[config.mk]
export PLATFORM = ihp-sg13g2
export DESIGN_NAME = right_line_writer
export DESIGN_NICKNAME = d
export VERILOG_FILES = /design/src/rtl/right_line_writer.sv
export SDC_FILE = /design/constraint.sdc
export NUM_CORES = 1
export LEC_CHECK = 0
export ABC_AREA = 1
export BUFFER_PORTS_ARGS = -buffer_cell sg13g2_buf_2
export CORE_MARGIN = 18
export CORE_UTILIZATION = 40
export CTS_CLUSTER_DIAMETER = 200
export DETAILED_ROUTE_END_ITERATION = 8
export GPL_ROUTABILITY_DRIVEN = 0
export PLACE_DENSITY = 0.58
export SLEW_MARGIN = 20
export SYNTH_ARGS = -nofsm -noshare
export SYNTH_HDL_FRONTEND = slang
export SYNTH_SLANG_ARGS = --single-unit
[constraint.sdc]
create_clock -name clock -period 1.5 [get_ports clock]
set_input_delay 0.3 -clock clock [delete_from_list [all_inputs] [get_ports clock]]
set_output_delay 0.3 -clock clock [all_outputs]
set_load 0.02 [all_outputs]
[src/rtl/right_line_writer.sv]
// right_line_writer: port-A write controller for the right-image line buffer.
// Fills one line, pulses rea, then holds off the stream until the reader's sweep ends.
`default_nettype none

module right_line_writer #(
  parameter int LINE_LEN = 704,
  parameter int AW       = 10,
  parameter int DW       = 8
) (
  input  logic          clock,
  input  logic          resetn,
  input  logic [DW-1:0] pix_in,
  input  logic          pix_valid,
  output logic          pix_ready,
  input  logic          line_sync,
  input  logic          rd_busy,
  output logic [AW-1:0] addra,
  output logic [DW-1:0] dina,
  output logic          wea,
  output logic          rea,
  output logic          line_err
);

  typedef enum logic [1:0] {
    FILL      = 2'd0,
    HANDOFF   = 2'd1,
    WAIT_ACK  = 2'd2,
    WAIT_DONE = 2'd3
  } state_t;

  localparam logic [AW-1:0] LAST    = AW'(LINE_LEN - 1);
  localparam logic [AW-1:0] CNT_ONE = AW'(1);

  state_t        state_q, state_d;
  logic [AW-1:0] wr_cnt_q, wr_cnt_d;
  logic [AW-1:0] addra_q, addra_d;
  logic [DW-1:0] dina_q, dina_d;
  logic          wea_q, wea_d;
  logic          rea_q, rea_d;
  logic          pix_ready_q, pix_ready_d;
  logic          line_err_q, line_err_d;
  logic          acc;
  logic          restart;

  always_comb begin
    state_d     = state_q;
    wr_cnt_d    = wr_cnt_q;
    addra_d     = addra_q;
    dina_d      = dina_q;
    wea_d       = 1'b0;
    rea_d       = 1'b0;
    pix_ready_d = pix_ready_q;
    line_err_d  = line_err_q;

    acc     = pix_valid & pix_ready_q;
    // A mid-line sync restarts the line; the sync pixel itself becomes pixel 0.
    restart = line_sync & (wr_cnt_q != '0);

    if (acc) begin
      wea_d   = 1'b1;
      dina_d  = pix_in;
      addra_d = restart ? '0 : wr_cnt_q;
    end

    case (state_q)
      FILL: begin
        pix_ready_d = 1'b1;
        if (acc) begin
          if (restart) begin
            wr_cnt_d   = CNT_ONE;
            line_err_d = 1'b1;
          end else if (wr_cnt_q == LAST) begin
            wr_cnt_d    = '0;
            pix_ready_d = 1'b0;
            state_d     = HANDOFF;
          end else begin
            wr_cnt_d = wr_cnt_q + CNT_ONE;
          end
        end
      end
      HANDOFF: begin
        rea_d       = 1'b1;
        pix_ready_d = 1'b0;
        state_d     = WAIT_ACK;
      end
      WAIT_ACK: begin
        pix_ready_d = 1'b0;
        if (rd_busy) state_d = WAIT_DONE;
      end
      WAIT_DONE: begin
        pix_ready_d = ~rd_busy;
        if (!rd_busy) state_d = FILL;
      end
      default: begin
        pix_ready_d = 1'b0;
        state_d     = FILL;
      end
    endcase
  end

  always_ff @(posedge clock) begin
    if (!resetn) begin
      state_q     <= FILL;
      wr_cnt_q    <= '0;
      addra_q     <= '0;
      dina_q      <= '0;
      wea_q       <= 1'b0;
      rea_q       <= 1'b0;
      pix_ready_q <= 1'b0;
      line_err_q  <= 1'b0;
    end else begin
      state_q     <= state_d;
      wr_cnt_q    <= wr_cnt_d;
      addra_q     <= addra_d;
      dina_q      <= dina_d;
      wea_q       <= wea_d;
      rea_q       <= rea_d;
      pix_ready_q <= pix_ready_d;
      line_err_q  <= line_err_d;
    end
  end

  assign pix_ready = pix_ready_q;
  assign addra     = addra_q;
  assign dina      = dina_q;
  assign wea       = wea_q;
  assign rea       = rea_q;
  assign line_err  = line_err_q;

endmodule

`default_nettype wire

Word-level counts from Yosys, hierarchy flattened
Index checks and enable logic that the tools add are counted.
{"block": "totals", "ff_bits": 34, "latchBits": 0, "mem_bits_rw": 0, "rom_bits": 0, "input_bits": 13, "elab_cells": 42, "memories": 0}
{"block": "classes", "add_sub_neg": 1, "multipliers": 0, "div": 0, "magnitude_cmp": 0, "eq_ne": 9, "n_shift": 0, "mux": 15, "bitwise": 3, "n_reduce_logical": 6}
{"op": "two-way mux 10 bit", "count": 3}
{"op": "adder 10 x 1 -> 10 bit, second input constant", "count": 1}
{"op": "== test 10 bit, second input constant", "count": 1}
{"op": "two-way mux 2 bit", "count": 5}
{"op": "inequality test 2 bit, second input constant", "count": 5}
{"op": "nonzero test 10 bit", "count": 1}
{"op": "case mux 2 bit (4 select lines)", "count": 1}
{"op": "two-way mux 1 bit", "count": 5}
{"op": "AND reduction 5 bit", "count": 1}
{"op": "== test 2 bit, second input constant", "count": 2}
{"op": "case mux 1 bit (3 select lines)", "count": 1}
{"op": "AND reduction 3 bit", "count": 1}
{"op": "AND 1 bit", "count": 2}
{"op": "== test 2 x 1 -> 1 bit, second input constant", "count": 1}
{"op": "zero test 2 bit", "count": 1}
{"op": "AND reduction 2 bit", "count": 1}
{"op": "OR reduction 2 bit", "count": 1}
{"op": "inverter 1 bit", "count": 1}

Longest topological paths before layout
Gate-level depths: netlist (run 1).
{"block": "logic_depth", "ltp_word": 5, "mapped_depth": 9, "depth_no_buf": 9}

Worst setup path before layout (run 1)
OpenSTA, ideal clock, no wires.
{"block": "synth_path", "path_kind": "in2reg", "start": "input port pix_valid", "end": "register wr_cnt_q[9]", "setup_ps": 119, "arrival_time_ps": 892, "required_time_ps": 1381, "slack_ps": 489, "cell_stages": 7, "path_buffers": 0, "path_cell_list": "nand2_2 > nor2_2 > inv_4 > nor3_2 > nand2_2 > nand2b_2 > nor2b_2"}
{"block": "synth_between", "elab_chain_len": 2}
{"item": "start: declaration", "line_no": "13", "source": "input logic pix_valid,"}
{"item": "AND 1 bit", "line_no": "55", "source": "acc = pix_valid & pix_ready_q;"}
{"item": "AND reduction 2 bit (no source line)"}
{"item": "end signal: assignment", "line_no": "113", "source": "wr_cnt_q <= wr_cnt_d;"}
{"item": "end: declaration", "line_no": "35", "source": "logic [AW-1:0] wr_cnt_q, wr_cnt_d;"}
No other way between the ends.
A chain may end at the register's enable or synchronous reset.

Final worst setup path (run 1)
{"block": "layout_path", "start": "register wr_cnt_q[6]", "end": "register wr_cnt_q[7]"}
{"block": "layout_between", "elab_chain_len": 3, "elab_cells_between_ends": 6, "cone_classes": "add/sub: 1; eq/ne: 1; mux: 2; bitwise: 1; reduce/logical: 1"}
{"item": "adder 10 x 1 -> 10 bit (tied with other cells)", "line_no": "77", "source": "wr_cnt_d = wr_cnt_q + CNT_ONE;"}
{"item": "two-way mux 10 bit or AND 1 bit (tied branches)", "line_no": "72, 57"}
{"item": "two-way mux 10 bit *", "line_no": "69", "source": "if (restart) begin"}
Mark *: on every way between the ends. The rest lies on a longest branch, timed or not.

==> flow_summary_export.csv, run 1 <==
group,metric,value,unit
status,outcome,"complete, no violations",
setup_path,worstSetupStartpoint,"wr_cnt_q[6]$_SDFFE_PN0P_",
clocking,cts_made_buffers,9,
timing,drv_slew,0,
yosys,ys_top_cells_by_area,"dfrbpq_1 (59%), a21oi_1 (7.1%), nand2_1 (5.4%)",
pwr,power,1.81,mW
timing,slew_headroom,0.910,
clocking,clk_latency,230,ps
die,die_area,14400,um2
grt,antenna_found_initial,0,
placed_design,place_area,3400,um2
clocking,cts_tree,"built",
die,chipWidth,120,um
detailed_routing,drc,0,
setup_path,arrival,1200,ps
setup_path,endpoint_kind,"flip-flop",
timing,finalSetupTns,0,ps
yosys,synthCells,172,
timing,hold_viol_final,0,
min_path,min_path_type,"in -> reg",
timing,min_period_over_period,0.730,
min_path,hp-start,"rd_busy",
die,rows,22,
clocking,clk_path_buf_depth,2,
pwr,power.leakage,220,nW
yosys,synth_area,2830,um2
setup_path,r2r_slack,410,ps
timing,finalHoldWorstSlack,268,ps
yosys,avgSynthCellArea,16.5,um2
placed_design,io_buffers,34,
placed_design,hpwlAfterDp,3840,um
yosys,synth.distinct_cells,21,
detailed_routing,drt_iter0_drc,51,
pwr,ir_drop,3060,uV
die,coreArea,6950,um2
setup_path,crit_type,"reg -> reg",
detailed_routing,via_per_inst,4.90,
detailed_routing,drt_wl_total,4930,um
die,ioPinCount,35,
pwr,p_per_area,510,nW/um2
grt,grt_pass1_wl,7870,um
yosys,synth_warnings,1,
setup_path,slowest_delay,230,ps
detailed_routing,antenna_left,0,
detailed_routing,via_count,1260,
setup_path,worstReg2RegStart,"wr_cnt_q[6]$_SDFFE_PN0P_",
timing,fin_skew,7.32,ps
setup_path,path_buf_inv,1,
clocking,cts.sinks,34,
cells_and_area,nets,266,
die,start_util,0.408,
timing,setup_ws,405,ps
die,tap_cells,0,
clocking,postCtsHoldBufs,0,
die,die_y,120,um
cells_and_area,final_util,0.513,
cells_and_area,drive_gt1_frac,0.226,
placed_design,placed_cells_incl_taps,242,
clocking,clk_pin_slew_worst_paths,40,ps
yosys,yosysSeqAreaShare,0.588,
yosys,yosysTopAreaCellShare,0.588,
timing,setup_viol,0,
grt,globalRouteOverflowTotal,0,
setup_path,cp.required,1600,ps
clocking,htree_levels,3,
setup_path,cp_slowest_cell,"dfrbpq_1",
yosys,synth-main-ff-cell,"dfrbpq_1",
cells_and_area,diodes,0,
cells_and_area,nFillCells,433,
run,max_cap_violations,0,
yosys,synth_seq_cells,34,
cells_and_area,area_delta_synth_final,25.8,%
clocking,cts-root-buf,"buf_4",
grt,grt.total_usage,0.0515,
timing,max_freq,0.913,GHz
timing,tightest_slew,225,ps
placed_design,place_worst_setup_slack,289,ps
clocking,cts-resized-gates,0,
timing,finalCriticalPeriod,1090,ps
grt,grt_pass1_vias,1310,
timing,drv_fanout,0,
yosys,yosysMostFrequentCell,"dfrbpq_1",
grt,grt_max_degree,9,
setup_path,worstPathCellList,"nor2_1, nand2_1, nor2_1, nand2_1, nand3_1, nand2_2, nor2b_2, inv_1, nor3_1",
cells_and_area,final_area,3560,um2
clocking,cts_setup_buffers,0,
detailed_routing,dr.pass1.iters,4,
setup_path,start_kind,"flip-flop",
yosys,synth_common_cells,"dfrbpq_1 (34), a21oi_1 (22), nand2_1 (21), inv_1 (20), nand3_1 (16)",
cells_and_area,stdcell_count,257,
timing,rsz0062_at_grt,"false",
setup_path,crit_family,"simple AND/OR/NAND/NOR gates",
detailed_routing,wl_per_cell,19.2,um
yosys,yosysTopAreaCell,"dfrbpq_1",
setup_path,path_max_fanout,6,
==> worst min-delay path: stages <==
cell	delay [ps]
buf_2	60
nand2_1	40
a21oi_1	60
==> report_power, final <==
part	switching [mW]	internal, mW
clock network	0.224	0.231
logic	0.0666	0.0335
registers	0.00774	1.25
==> logic make-up (layout without fill, tap and decap cells) <==
family                 after synthesis  after routing  share of synthesized area
AND/OR/NAND/NOR                     74             74                      0.229
AO/OA/AOI/OAI                       34             34                      0.111
flip-flops                          34             34                      0.588
buffers and inverters               28             80                     0.0635
other                                1             34                    0.00256
XOR/XNOR                             1              1                    0.00513
==> worst paths after layout <==
path | endpoint | cells past startpoint
worst max-delay path | wr_cnt_q[7]$_SDFFE_PN0P_ | 9
worst min-delay path | state_q[0]$_SDFFE_PN0P_ | 3
worst max register to register | wr_cnt_q[7]$_SDFFE_PN0P_ | 9
worst min register to register | dina[1]$_SDFFE_PN0P_ | 2
==> flip-flops by register name, indices dropped and copies added, names as in the netlist <==
name,count
rea,1
line_err,1
state_q,2
wr_cnt_q,10
wea,1
pix_ready,1
addra,10
dina,8
==> layout make-up <==
cell class / count / area (um2) / area share
Timing Repair Buffer: 42 / 367 / 0.103
Clock buffer: 9 / 131 / 0.0367
Sequential cell: 34 / 1670 / 0.468
Tie cell: 34 / 247 / 0.0693
Inverter: 23 / 142 / 0.0397
Multi-Input combinational cell: 109 / 978 / 0.275
Clock inverter: 6 / 32.7 / 0.00917
==> layout by cell type, fill, tap and decap left out <==
cell type / instances
nand2b_2: 1
dfrbpq_1: 34
buf_4: 9
buf_1: 8
nor3_1: 8
a221oi_1: 1
nand2b_1: 3
xnor2_1: 1
buf_2: 34
nor3_2: 1
nor2_1: 12
nand2_2: 5
o21ai_1: 11
nand3_1: 16
nor2b_2: 2
inv_4: 3
nand2_1: 21
inv_1: 26
tiehi: 34
nand4_1: 2
a21oi_1: 22
nor2_2: 3
==> layer usage <==
| layer | vias up | track usage | wire [um] |
|---|---|---|---|
| Metal5 | - | 0 | 0 |
| Metal4 | 0 | 0 | 65 |
| Metal3 | 13 | 0.0800 | 2100 |
| Metal2 | 524 | 0.132 | 2770 |
| Metal1 | 723 | - | - |
Note: power is estimated with default switching activity, not from simulation.
==> run 2: changes to the inputs <==
--- a/config.mk
+++ b/config.mk
@@ -5,14 +5,14 @@
 export SDC_FILE = /design/constraint.sdc
 export NUM_CORES = 1
 export LEC_CHECK = 0
-export ABC_AREA = 1
+export ABC_AREA = 0
 export BUFFER_PORTS_ARGS = -buffer_cell sg13g2_buf_2
 export CORE_MARGIN = 18
 export CORE_UTILIZATION = 40
 export CTS_CLUSTER_DIAMETER = 200
 export DETAILED_ROUTE_END_ITERATION = 8
 export GPL_ROUTABILITY_DRIVEN = 0
-export PLACE_DENSITY = 0.58
+export PLACE_DENSITY = 0.61
 export SLEW_MARGIN = 20
 export SYNTH_ARGS = -nofsm -noshare
 export SYNTH_HDL_FRONTEND = slang
==> constraint.sdc (replaced) <==
create_clock -name clock -period 1 [get_ports clock]
set_input_delay 0.2 -clock clock [delete_from_list [all_inputs] [get_ports clock]]
set_output_delay 0.2 -clock clock [all_outputs]
set_load 0.02 [all_outputs]
==> flow_summary_export.csv, run 2 <==
group,metric,value,unit
status,outcome,"complete, but fails checks",
status,violations,"negative setup slack",
die,die_y,121,um
timing,hold_viol_final,0,
yosys,yosysSeqAreaShare,0.570,
pwr,combPwrFrac,0.065,
die,start_util,0.414,
clocking,cts.sinks,34,
detailed_routing,drt_iter0_drc,48,
grt,grt_pass1_vias,1467,
cells_and_area,diodes,0,
setup_path,cp.required,1110,ps
setup_path,crit_type,"reg -> reg",
clocking,cts-root-buf,"buf_4",
pwr,p_per_area,681,nW/um2
cells_and_area,final_common_cell,"buf_2",
detailed_routing,wl_per_cell,19.8,um
timing,finalSetupTns,-146,ps
yosys,yosysMostFrequentCell,"dfrbpq_1",
pwr,p_sw_frac,0.155,
yosys,synth_common_cells,"dfrbpq_1 (34), and2_1 (14), nor2_1 (14), a21oi_1 (13), nor2b_1 (12)",
pwr,power,2.74,mW
cells_and_area,layout_common_cells,"buf_2 (40), buf_1 (35), tiehi (34)",
grt,globalRouteOverflowTotal,0,
detailed_routing,via_per_inst,4.99,
grt,grt_max_degree,9,
timing,drv_fanout,0,
detailed_routing,drt_wl_total,5490,um
detailed_routing,via_count,1386,
cells_and_area,drive_gt1_frac,0.270,
yosys,synth_warnings,1,
yosys,avgSynthCellArea,18.4,um2
timing,min_period_over_period,1.04,
clocking,postCtsHoldBufs,0,
cells_and_area,seqCellArea,1680,um2
timing,slew_headroom,0.931,
placed_design,io_buffers,34,
yosys,synth-main-ff-cell,"dfrbpq_1",
cells_and_area,nFillCells,419,
pwr,p_int,2.31,mW
grt,grt_pass1_wl,8840,um
clocking,cts_tree,"built",
timing,setup_ws,-35.5,ps
timing,finalCriticalPeriod,1040,ps
pwr,seqPwrFrac,0.684,
die,die_area,14800,um2
run,max_cap_violations,0,
cells_and_area,area_delta_synth_final,37.6,%
pwr,p_sw,425,uW
detailed_routing,drc,0,
die,chipWidth,121,um
timing,rsz0062_at_grt,"true",
clocking,clk_latency,230,ps
yosys,synth.distinct_cells,27,
grt,antenna_found_initial,0,
pwr,ir_drop,15800,uV
die,rows,22,
yosys,synthCells,159,
setup_path,r2r_slack,-40,ps
cells_and_area,nets,286,
detailed_routing,antenna_left,0,
placed_design,hpwlAfterDp,4260,um
cells_and_area,final_area,4020,um2
timing,fin_skew,6.24,ps
die,tap_cells,0,
timing,tightest_slew,174,ps
die,ioPinCount,35,
die,coreArea,7070,um2
timing,drv_slew,0,
yosys,synth_area,2920,um2
placed_design,place_area,3710,um2
pwr,pwr-share-clk,0.251,
yosys,synth_seq_cells,34,
timing,max_freq,0.966,GHz
detailed_routing,dr.pass1.iters,4,
cells_and_area,multi_input_area,1220,um2
grt,grt.total_usage,0.0565,
clocking,clk_pin_slew_worst_paths,40,ps
yosys,ys_top_cells_by_area,"dfrbpq_1 (57%), mux2_1 (5.6%), and2_1 (4.3%)",
timing,setup_viol,8,
setup_path,endpoint_kind,"flip-flop",
clocking,htree_levels,3,
setup_path,arrival,1140,ps
setup_path,path_max_fanout,6,
clocking,cts_made_buffers,9,
yosys,yosysTopAreaCell,"dfrbpq_1",
min_path,min_path_type,"in -> reg",
setup_path,start_kind,"flip-flop",
yosys,yosysTopAreaCellShare,0.570,
pwr,power.leakage,205,nW
clocking,clk_path_buf_depth,2,
## run 2: cell types whose count changed in the layout (fill, tap and decap cells not counted), sizes merged, moves of 6 or more
| cell | previous run | this run |
|---|---|---|
| nand3 | 16 | 4 |
| and2 | 0 | 14 |
| nor2b | 2 | 12 |
| inv | 29 | 11 |
| mux2 | 0 | 9 |
| and3 | 0 | 6 |
| a21oi | 22 | 13 |
| nand2 | 26 | 8 |
| buf | 51 | 87 |
## run 2: repair_timing
action | CTS | global route
cloned | 0 | 0
resized for setup | 2 | 14
setup buffers | 1 | 7
pin swaps | 2 | 11
endpoints found under the setup margin | 10 | 17
## run 2: per-layer routing
metal   track usage  wire length [um]  vias up
Metal5            0                 0        -
Metal3       0.0823              2310       26
Metal2        0.149              3050      583
Metal4      0.00260               135        0
Metal1            -                 -      777
## run 2: kinds of logic after synthesis
family	synth area share
flip-flops	0.570
AND/OR/NAND/NOR	0.249
XOR/XNOR	0.0248
other	0.00248
buffers and inverters	0.0317
multiplexers	0.0559
AO/OA/AOI/OAI	0.0664
## run 2: power by group through the flow
stage               logic, mW  registers [mW]  clock network [mW]
finish                  0.177            1.87               0.689
global route            0.198            1.87               0.783
CTS                     0.164            1.87               0.713
detailed placement      0.161            1.89                   0
global placement        0.159            1.89                   0
floorplan              0.0826            1.91                   0
## run 2: worst max-delay path, cell delays in order (launching register included)
cell	delay [ps]
dfrbpq_2	190
buf_1	80
nor4_2	180
nand3_1	110
nand3_1	80
nand2_2	120
buf_8	110
nor2_2	50
## run 2: path summary, 6_finish.rpt
path	startpoint	to	depth (start not counted)
min	resetn	state_q[0]$_SDFFE_PN0P_	2
max reg2reg	wr_cnt_q[1]$_SDFFE_PN0P_	wr_cnt_q[4]$_SDFFE_PN0P_	7
max	wr_cnt_q[1]$_SDFFE_PN0P_	wr_cnt_q[4]$_SDFFE_PN0P_	7
min reg2reg	addra[4]$_SDFFE_PN0P_	addra[4]$_SDFFE_PN0P_	2
## run 2: final cells by class
| type | count | area share |
|---|---|---|
| Sequential cell | 34 | 0.418 |
| Multi-Input combinational cell | 112 | 0.303 |
| Timing Repair Buffer | 77 | 0.169 |
| Tie cell | 34 | 0.0613 |
| Clock buffer | 10 | 0.0343 |
| Clock inverter | 6 | 0.00812 |
| Inverter | 5 | 0.00677 |
## run 2: through the flow
stage	utilization	std cells	worst slack (ps)	hold WS [ps]
global route	0.569	278	-146	146
CTS	0.553	271	-48.9	165
finish	0.569	278	-35.5	175
global placement	0.525	254	-35.6	298
detailed placement	0.525	254	-59.7	299
floorplan	-	192	-16.4	251
